$ cat config.mk
export PLATFORM = asap7
export DESIGN_NAME = bcd_down_counter
export DESIGN_NICKNAME = d
export VERILOG_FILES = /design/src/rtl/bcd_down_counter.sv
export SDC_FILE = /design/constraint.sdc
export NUM_CORES = 1
export LEC_CHECK = 0
export BUFFER_PORTS_ARGS = -buffer_cell BUFx2_ASAP7_75t_R
export CORE_MARGIN = 1
export CORE_UTILIZATION = 39
export CORNER = TC
export CTS_CLUSTER_DIAMETER = 20
export CTS_CLUSTER_SIZE = 40
export DETAILED_ROUTE_END_ITERATION = 8
export PLACE_DENSITY_LB_ADDON = 0.1
export REMOVE_ABC_BUFFERS = 1
export SETUP_SLACK_MARGIN = 10.0
export SLEW_MARGIN = 30
export SYNTH_ARGS = -nofsm -noshare
export SYNTH_HDL_FRONTEND = slang
export SYNTH_SLANG_ARGS = --single-unit
$ cat constraint.sdc
# times in ps, capacitances in fF
create_clock -name clk -period 420 [get_ports clk]
set_input_delay 42 -clock clk [delete_from_list [all_inputs] [get_ports clk]]
set_output_delay 42 -clock clk [all_outputs]
set_load 1 [all_outputs]
$ cat src/rtl/bcd_down_counter.sv
// Multi-digit BCD countdown timer: clamped parallel preset, pausable decrement, one-cycle done pulse.
// Optional auto-reload on terminal count when BCD_DOWN_RELOAD_EN is defined.
module bcd_down_counter #(
    parameter int DIGITS = 2
) (
    input  logic                clk,
    input  logic                rst,
    input  logic                load,
    input  logic [4*DIGITS-1:0] load_val,
    input  logic                start,
    input  logic                pause,
    output logic [4*DIGITS-1:0] count,
    output logic                busy,
    output logic                zero,
    output logic                done
);
    localparam int W = 4 * DIGITS;

    typedef enum logic {IDLE = 1'b0, RUN = 1'b1} state_e;

    state_e         state_q, state_d;
    logic [W-1:0]   count_q, count_d;
    logic           done_q, done_d;
`ifdef BCD_DOWN_RELOAD_EN
    logic [W-1:0]   reload_q, reload_d;
`endif

    function automatic logic [W-1:0] clamp9(input logic [W-1:0] v);
        logic [W-1:0] r;
        r = v;
        for (int i = 0; i < DIGITS; i++) begin
            if (v[4*i +: 4] > 4'd9) r[4*i +: 4] = 4'd9;
        end
        return r;
    endfunction

    // Borrow ripples up through zero digits; digits past the first non-zero one are untouched.
    function automatic logic [W-1:0] bcd_dec(input logic [W-1:0] v);
        logic [W-1:0] r;
        logic         borrow;
        r      = v;
        borrow = 1'b1;
        for (int i = 0; i < DIGITS; i++) begin
            if (borrow) begin
                if (v[4*i +: 4] == 4'd0) begin
                    r[4*i +: 4] = 4'd9;
                end else begin
                    r[4*i +: 4] = v[4*i +: 4] - 4'd1;
                    borrow      = 1'b0;
                end
            end
        end
        return r;
    endfunction

    always_ff @(posedge clk or negedge rst) begin
        if (!rst) begin
            state_q  <= IDLE;
            count_q  <= '0;
            done_q   <= 1'b0;
`ifdef BCD_DOWN_RELOAD_EN
            reload_q <= '0;
`endif
        end else begin
            state_q  <= state_d;
            count_q  <= count_d;
            done_q   <= done_d;
`ifdef BCD_DOWN_RELOAD_EN
            reload_q <= reload_d;
`endif
        end
    end

    always_comb begin
        state_d  = state_q;
        count_d  = count_q;
        done_d   = 1'b0;
`ifdef BCD_DOWN_RELOAD_EN
        reload_d = reload_q;
`endif
        if (load) begin
            count_d  = clamp9(load_val);
            state_d  = IDLE;
`ifdef BCD_DOWN_RELOAD_EN
            reload_d = clamp9(load_val);
`endif
        end else if (state_q == IDLE) begin
            if (start && (count_q != '0)) state_d = RUN;
        end else if (!pause) begin
            if (count_q == '0) begin
`ifdef BCD_DOWN_RELOAD_EN
                count_d = reload_q;
`else
                state_d = IDLE;
`endif
            end else begin
                count_d = bcd_dec(count_q);
                if (count_q == W'(1)) begin
                    done_d = 1'b1;
`ifndef BCD_DOWN_RELOAD_EN
                    state_d = IDLE;
`endif
                end
            end
        end
    end

    assign count = count_q;
    assign busy  = (state_q == RUN);
    assign zero  = (count_q == '0);
    assign done  = done_q;

endmodule

==> results.cfg, run 1 <==
[timing]
fin_crit_ps = 270.2
fin_setup_tns_ps = 0
slew_headroom_pct = 78.73
slew_violations = 0
max_freq_ghz = 3.701
skew_ps = 2.940
final.period_utilization_pct = 64.33
fin_ws_ps = 149.8
rsz0062_at_grt = false
setup_viol = 0
final-hold-violation-count = 0
worst_slew_pin_slew_ps = 68.07
holdWs_ps = 12.28

[synthesis]
synth_simple_gate_area_share_pct = 30.46
synthXorXnorAreaFrac_pct = 1.457
synth_comb_area_leader = simple AND/OR/NAND/NOR gates
synthAdderAreaFrac_pct = 0
netlist_area_um2 = 11.01
synth_compound_area_share_pct = 25.70
synth-seq-area-share_pct = 34.44
synth_area_per_cell_um2 = 0.1359
ys_warn_count = 1
syn_inst = 81
ys_ff_latch = 10
ys_types = 24

[cts]
root_buffer = BUFx2
clkSinkCount = 10
cts_hold_buf = 1
cts_resized = 0
cts_setup_buffers = 0
clock_latency_ps = 40
cts.htree.levels = 1
path_clk_slew_ps = 22
numCtsBuffers = 3
cts_tree = done
clockBufferDepth = 2

[critical_path]
startpoint_type = flip-flop
crit_type = reg -> out
crit_slowest_cell = DFFASRHQNx1
crit_path_cell_trace = NAND3x2 > OR3x1 > INVx1 > BUFx2
cp_max_fo = 6
crit_family = flip-flops
cp-end-kind = output pin
critPathBufInv = 2
cpPeakStageDelay_ps = 87
arrival_ps = 228
crit_required_ps = 378

[routing]
drc = 0
wl_m4_um = 26
wl_m2_um = 87
ant_nets = 0
post_drt_wl_per_cell_um = 1.484
wirelength_um = 230
vias = 856
drtIter0Drc = 4
viasPerCell = 5.523
dr_wl_m3_um = 105
first_pass_iters = 3

[grt]
grt_pass1_vias = 822
grt_pass1_wl_um = 379
grt_max_degree = 12
grt_overflow_total = 0
track_usage_pct = 5.868

[power]
p_leak_nw = 9.191
power_density_mw_per_mm2 = 5534
max-vdd-ir-drop_mv = 2.350

[die]
die_h_um = 7.312
dieArea_um2 = 53.47
start_util_pct = 40.97
rows = 19
die_width_um = 7.312
io_pins = 24
core-area_um2 = 26.87

[placement]
routabilityCongestion = 0.4948
hpwl_um = 182.4
dp_slack_ps = 185.0
io_buffers = 23
placed_area_um2 = 14.04

[run]
cap_viol_max_count = 0

[layout]
n_antenna_cell = 0
final_cell_mix = BUFx2, INVx1, DFFASRHQNx1, TIEHIx1, AND2x2
nets = 131
postLayoutCellArea_um2 = 14.51
n_fill_cell = 163
area_growth_pct = 31.79
drive_gt1_share_pct = 46.15
final_common_cell = BUFx2

[min_path]
holdCritPathClass = in -> async

[outcome]
status = finished, final reports clean
sequential cells by signal, indices dropped and copies added, names as in the netlist:
| register | cells |
|---|---|
| busy | 1 |
| count | 8 |
| done | 1 |
through the flow:
stage / std cells / util (%) / power [W]
floorplan: 89 / - / 0.00004677
global placement: 150 / 52.25 / 0.00005496
detailed placement: 150 / 52.25 / 0.00005516
CTS: 155 / 53.99 / 0.00008065
global route: 155 / 53.99 / 0.00008384
finish: 155 / 53.99 / 0.00008028
metal layers:
metal	share of wire (%)	track usage [%]	vias up
M1	-	-	337
M2	38	12.41	462
M3	46	10.97	46
M4	11	3.168	11
M5	4.8	2.409	0
M6	0	0	0
M7	0	0	-
path summary, 6_finish.rpt:
| kind | startpoint | to | slack, ps | cells after the start |
|---|---|---|---|---|
| max in group asynchronous | rst | count[2]$_DFFE_PN0P_ | 391 | 2 |
| min in group clk | load | busy$_DFF_PN0_ | 28 | 2 |
| worst max-delay path | count[2]$_DFFE_PN0P_ | zero | 150 | 4 |
| worst min-delay path | rst | count[5]$_DFFE_PN0P_ | 12 | 2 |
| worst max register to register | count[2]$_DFFE_PN0P_ | count[5]$_DFFE_PN0P_ | 182 | 4 |
| worst min register to register | busy$_DFF_PN0_ | busy$_DFF_PN0_ | 77 | 1 |
power by group:
group          switching, W  internal [W]
clock network     0.0000105     0.0000152
registers        0.00000488     0.0000240
logic             0.0000125     0.0000132
final cells by class:
cell class / instances / area, µm² / share of cell area (%)
inverters: 15 / 0.6853 / 4.724
tie cells: 10 / 0.4374 / 3.015
well taps: 38 / 1.108 / 7.638
multi-input cells: 54 / 6.342 / 43.72
flip-flops and latches: 10 / 3.791 / 26.13
clock buffers: 4 / 0.3937 / 2.714
repair buffers: 24 / 1.750 / 12.06
cell families after synthesis:
kind of cell,after synthesis
AND/OR/NAND/NOR,32
AO/OA/AOI/OAI,21
buffers and inverters,16
flip-flops,10
XOR/XNOR,1
other,1
synth_stat cells (all sizes together):
cell type / number / area, µm²
AND2: 7 / 0.6124
AND3: 6 / 0.5249
AND4: 2 / 0.2041
AO21: 7 / 0.6269
AO22: 1 / 0.1312
AO31: 4 / 0.9331
AOI211: 1 / 0.1750
BUF: 1 / 0.1458
DFFASRHQN: 10 / 3.791
INV: 15 / 0.6853
NAND2: 6 / 0.5249
NAND3: 2 / 0.5832
NOR2: 3 / 0.3208
OA21: 5 / 0.5103
OA211: 2 / 0.2333
OA31: 1 / 0.2187
OR3: 3 / 0.2624
OR4: 2 / 0.2041
OR5: 1 / 0.1166
TIEHI: 1 / 0.04374
XNOR2: 1 / 0.1604
Power figures use the tool's default switching activity.
==> run 2, diff against run 1 <==
==> constraint.sdc (replaced) <==
# times in ps, capacitances in fF
create_clock -name clk -period 260 [get_ports clk]
set_input_delay 26 -clock clk [delete_from_list [all_inputs] [get_ports clk]]
set_output_delay 26 -clock clk [all_outputs]
set_load 1 [all_outputs]
==> run 2 against run 1 <==
  * Routed wire length decreased by 0.43%
  * Die area unchanged
  * First-iteration DRC count decreased by 75%
  * Hold slack got worse by 0.36 ps
  * Flip-flop and latch count unchanged
  * Sequential power increased by 55%
  * Final area increased by 4.7%
  * Critical path depth unchanged
  * Clock-buffer cell count unchanged
  * Sequential share of layout area decreased by 1.2 points
  * Via count increased by 4.3%
  * Critical path type unchanged
==> results.cfg, run 2 (synthesis gave the netlist of run 1 again) <==
[power]
p_leak_nw = 10.15
max-vdd-ir-drop_mv = 4.453
power_density_mw_per_mm2 = 8788

[die]
die_h_um = 7.312
die_width_um = 7.312
io_pins = 24
start_util_pct = 40.97
rows = 19
core-area_um2 = 26.87
dieArea_um2 = 53.47

[routing]
wirelength_um = 229
vias = 893
dr_wl_m3_um = 107
viasPerCell = 5.479
drtIter0Drc = 1
first_pass_iters = 2
wl_m4_um = 28
ant_nets = 0
post_drt_wl_per_cell_um = 1.405
wl_m2_um = 81
drc = 0

[timing]
final-hold-violation-count = 0
worst_slew_pin_slew_ps = 58.63
setup_viol = 0
final.period_utilization_pct = 90.38
rsz0062_at_grt = false
skew_ps = 2.942
fin_setup_tns_ps = 0
slew_headroom_pct = 81.68
max_freq_ghz = 4.255
fin_crit_ps = 235.0
slew_violations = 0

[layout]
n_antenna_cell = 0
drive_gt1_share_pct = 49.60
largest_register_ffs = 8
area_growth_pct = 38.01
regArea_um2 = 3.791
nets = 139
final_cell_mix = BUFx2, INVx1, DFFASRHQNx1, TIEHIx1
final_common_cell = BUFx2
stdcell_count = 163
n_fill_cell = 172
multi_input_area_um2 = 6.342

[min_path]
holdCritPathClass = in -> async

[outcome]
status = finished, final reports clean

[critical_path]
startpoint = count[4]$_DFFE_PN0P_
crit_slowest_cell = DFFASRHQNx1
cp_max_fo = 4
cp-end-kind = output pin
arrival_ps = 209
r2r_start = count[4]$_DFFE_PN0P_
crit_type = reg -> out
crit_path_cell_trace = NAND3x2 > OR3x1 > INVx1 > BUFx2
critPathBufInv = 2
crit_required_ps = 234
rrSetupSlack_ps = 34
r2r_cells = 4
startpoint_type = flip-flop
cpPeakStageDelay_ps = 79
r2r-end = count[5]$_DFFE_PN0P_
crit_family = flip-flops

[cts]
clockBufferDepth = 2
cts_resized = 0
numCtsBuffers = 3
clock_latency_ps = 40
cts_tree = done
clkSinkCount = 10
root_buffer = BUFx2
path_clk_slew_ps = 21
cts.htree.levels = 1

[run]
cap_viol_max_count = 0

[placement]
dp.cells = 151
routabilityCongestion = 0.4958
hpwl_um = 182.5
io_buffers = 23

[grt]
track_usage_pct = 5.868
grt_pass1_vias = 902
grt_overflow_total = 0
grt_max_degree = 12
grt_pass1_wl_um = 387
[run 2: changes by cell type in the layout (fill, tap and decap cells not counted), sizes merged]
cell / previous run / this run
BUF: 28 / 36
[run 2: how the worst max path moves through the flow]
stage | cells after the start | endpoint
6_report | 4 | zero
5_1_grt | 4 | zero
4_1_cts | 4 | zero
3_5_place_dp | 4 | count[5]$_DFFE_PN0P_
3_3_place_gp | 4 | count[5]$_DFFE_PN0P_
2_1_floorplan | 4 | count[5]$_DFFE_PN0P_
[run 2: area by class of cell]
type,count,share of cell area (%)
inverters,15,4.511
clock buffers,4,2.591
well taps,38,7.294
repair buffers,32,16.03
flip-flops and latches,10,24.95
tie cells,10,2.879
multi-input cells,54,41.75
[run 2: repair_timing]
item | in CTS | in global routing
setup endpoints to repair | 1 | 1
setup buffers | 2 | 4
hold buffers | 2 | 0
endpoints found under the hold margin | 10 | 0
pin swaps | 0 | 1
gates cloned | 0 | 0
[run 2: metal layers]
| layer | vias to the layer above | GRT usage (%) | share of wire, % |
|---|---|---|---|
| M3 | 48 | 11.59 | 47 |
| M2 | 479 | 11.68 | 35 |
| M6 | 0 | 0 | 0 |
| M4 | 13 | 2.762 | 12 |
| M7 | - | 0 | 0 |
| M1 | 353 | - | - |
| M5 | 0 | 2.824 | 4.8 |
[run 2: power by group]
group	total [W]	internal [W]	switching, W
clock network	0.0000408	0.0000246	0.0000162
registers	0.0000446	0.0000387	0.00000588
logic	0.0000481	0.0000251	0.0000230
[run 2: worst min-delay path, delay by kind of cell]
kind | cells | cell delay [ps]
buffers and inverters | 3 | 60
[run 2: stage by stage]
| stage | setup slack [ps] | utilization (%) | total power, W | hold WS, ps | area, µm² |
|---|---|---|---|---|---|
| finish | 25.00 | 56.54 | 0.0001335 | 11.92 | 15.19 |
| global route | 18.30 | 56.54 | 0.0001389 | 11.04 | 15.19 |
| CTS | 11.82 | 55.24 | 0.0001323 | 12.09 | 14.84 |
| detailed placement | 23.86 | 52.58 | 0.00008977 | 29.78 | 14.13 |
| global placement | 28.82 | 52.58 | 0.00008968 | 30.04 | 14.13 |
| floorplan | 32.34 | - | 0.00007554 | 4.837 | 11.26 |
==> run 3, diff against run 2 <==
--- a/config.mk
+++ b/config.mk
@@ -5,9 +5,10 @@
 export SDC_FILE = /design/constraint.sdc
 export NUM_CORES = 1
 export LEC_CHECK = 0
+export ABC_AREA = 1
 export BUFFER_PORTS_ARGS = -buffer_cell BUFx2_ASAP7_75t_R
 export CORE_MARGIN = 1
-export CORE_UTILIZATION = 39
+export CORE_UTILIZATION = 35
 export CORNER = TC
 export CTS_CLUSTER_DIAMETER = 20
 export CTS_CLUSTER_SIZE = 40
==> run 3 against run 2 <==
  * Flip-flop and latch count stayed put
  * Critical endpoint unchanged
  * Worst setup slack worse by 5.5 ps
  * Hold slack better by 1.3 ps
  * Combinational power is 85% higher
  * Critical path type unchanged
  * Sequential power is 18% higher
  * Utilization is 6.8 points lower
  * Clock skew is 0.51 ps lower
  * Area after synthesis is 12% higher
==> results.cfg, run 3 <==
[critical_path]
cp-end-kind = output pin
cp_max_fo = 4
crit_required_ps = 234
crit_type = reg -> out
cpPeakStageDelay_ps = 78
crit_slowest_cell = DFFASRHQNx1
r2r_cells = 5
crit_path_cell_trace = NAND2x2 > NOR2x2 > NAND2x1 > INVx1 > BUFx2
r2r-end = count[7]$_DFFE_PN0P_
rrSetupSlack_ps = 33
arrival_ps = 215
r2r_start = count[2]$_DFFE_PN0P_
startpoint_type = flip-flop

[die]
die_h_um = 7.947
core-area_um2 = 33.37
dieArea_um2 = 63.15
io_pins = 24
die_width_um = 7.947
start_util_pct = 37.09
rows = 21

[grt]
grt_overflow_total = 0
track_usage_pct = 4.686
grt_pass1_wl_um = 372
grt_max_degree = 11
grt_pass1_vias = 913

[layout]
n_fill_cell = 175
final_cell_mix = BUFx2, NAND2x1, INVx1
nets = 158
drive_gt1_share_pct = 37.50
n_antenna_cell = 0
largest_register_ffs = 8
final_common_cell = BUFx2
area_growth_pct = 34.04
finalCoreUtilization_pct = 49.72

[timing]
slew_headroom_pct = 82.48
worst_slew_pin_slew_ps = 56.06
fin_ws_ps = 19.50
max_freq_ghz = 4.158
holdWs_ps = 13.26
final.period_utilization_pct = 92.50
skew_ps = 2.428
setup_viol = 0
fin_setup_tns_ps = 0
slew_violations = 0
fin_crit_ps = 240.5
rsz0062_at_grt = false
final-hold-violation-count = 0

[cts]
cts_resized = 0
clock_latency_ps = 39
clockBufferDepth = 2
cts.htree.levels = 1
numCtsBuffers = 3
root_buffer = BUFx2
path_clk_slew_ps = 20
clkSinkCount = 10
cts_tree = done

[run]
cap_viol_max_count = 0

[routing]
post_drt_wl_per_cell_um = 1.188
viasPerCell = 5.005
wirelength_um = 221
vias = 931
ant_nets = 0
drtIter0Drc = 17
first_pass_iters = 2
drc = 0

[placement]
hpwl_um = 192.4
routabilityCongestion = 0.4758
dp_slack_ps = 25.15
io_buffers = 23

[synthesis]
synth_top_area_share_pct = 30.62
synth-seq-area-share_pct = 30.62
yosys.cell_count.top_type = NAND2x1
synth.largest_area_cell = DFFASRHQNx1
synthArstFlopShare_pct = 100.0
ys_ff_latch = 10
synth_ff_type = DFFASRHQNx1
ys_types = 24
netlist_area_um2 = 12.38
synthTopCellsByArea = DFFASRHQNx1, NAND2x1, OAI21x1
yosys-top-cells-count = NAND2x1, INVx1, OAI21x1, DFFASRHQNx1, NOR2x1
ys_warn_count = 1
synth_area_per_cell_um2 = 0.1226
syn_inst = 101

[power]
power_density_mw_per_mm2 = 10950
p_leak_nw = 10.88
max-vdd-ir-drop_mv = 5.018

[outcome]
status = finished, final reports clean

[min_path]
holdCritPathClass = in -> async
[run 3: cell types whose count changed in the layout (fill, tap and decap cells not counted), sizes merged, moves of 2 or more]
cell	previous run	this run
AND2	7	4
AND3	6	3
AO21	7	3
AO31	4	0
AOI21	0	5
INV	15	19
NAND2	6	21
NOR2	3	10
OA21	5	1
OAI21	0	11
OR3	3	1
OR4	2	0
XOR2	0	2
[run 3: power breakdown]
part	internal (W)	switching (W)
Sequential	0.0000442	0.00000853
Combinational	0.0000403	0.0000485
Clock	0.0000246	0.0000155
Total	0.000109	0.0000725
[run 3: cell families after synthesis]
family / count (synthesis) / share of synthesized area (%)
xor+xnor: 2 / 2.591
buf+inv: 21 / 8.952
other cells: 1 / 0.3534
flops: 10 / 30.62
simple gates: 43 / 35.10
compound gates: 24 / 22.38
[run 3: through the flow]
step / cell area (µm²) / total power [W] / instances
detailed placement: 15.62 / 0.0001368 / 175
global route: 16.59 / 0.0001892 / 186
floorplan: 12.54 / 0.0001164 / 108
finish: 16.59 / 0.0001816 / 186
CTS: 16.15 / 0.0001777 / 181
global placement: 15.62 / 0.0001365 / 175
[run 3: worst max-delay path by stage]
| stage | startpoint | to | slack [ps] | depth (start not counted) |
|---|---|---|---|---|
| 2_1_floorplan | count[1]$_DFFE_PN0P_ | count[6]$_DFFE_PN0P_ | 34 | 5 |
| 3_3_place_gp | count[0]$_DFFE_PN0P_ | count[7]$_DFFE_PN0P_ | 28 | 5 |
| 3_5_place_dp | count[4]$_DFFE_PN0P_ | count[7]$_DFFE_PN0P_ | 25 | 5 |
| 4_1_cts | count[4]$_DFFE_PN0P_ | zero | 11 | 5 |
| 5_1_grt | count[2]$_DFFE_PN0P_ | zero | 11 | 5 |
| 6_report | count[5]$_DFFE_PN0P_ | zero | 19 | 5 |
[run 3: layout make-up]
class	instances	area, µm²	share of cell area [%]
multi-input cells	69	7.436	44.82
flip-flops and latches	10	3.791	22.85
repair buffers	32	2.435	14.67
tie cells	10	0.4374	2.636
inverters	19	0.8748	5.272
well taps	42	1.225	7.381
clock buffers	4	0.3937	2.373
[run 3: critical path: cells and delay by family (launching register included)]
family | cells | cell delay, ps
buffers and inverters | 2 | 29
flip-flops | 1 | 78
AND/OR/NAND/NOR | 3 | 67
[run 3: timing repair]
item | CTS | global route
endpoints found under the setup margin | 0 | 1
hold endpoints to repair | 10 | 0
setup buffers | 0 | 5
hold buffers | 2 | 0
[run 3: layer usage]
metal	routed length (µm)	vias to the layer above	GRT usage [%]
M4	20	17	2.732
M5	10	0	1.346
M3	106	38	8.876
M6	0	0	0
M1	-	393	-
M2	83	483	10.10
M7	0	-	0
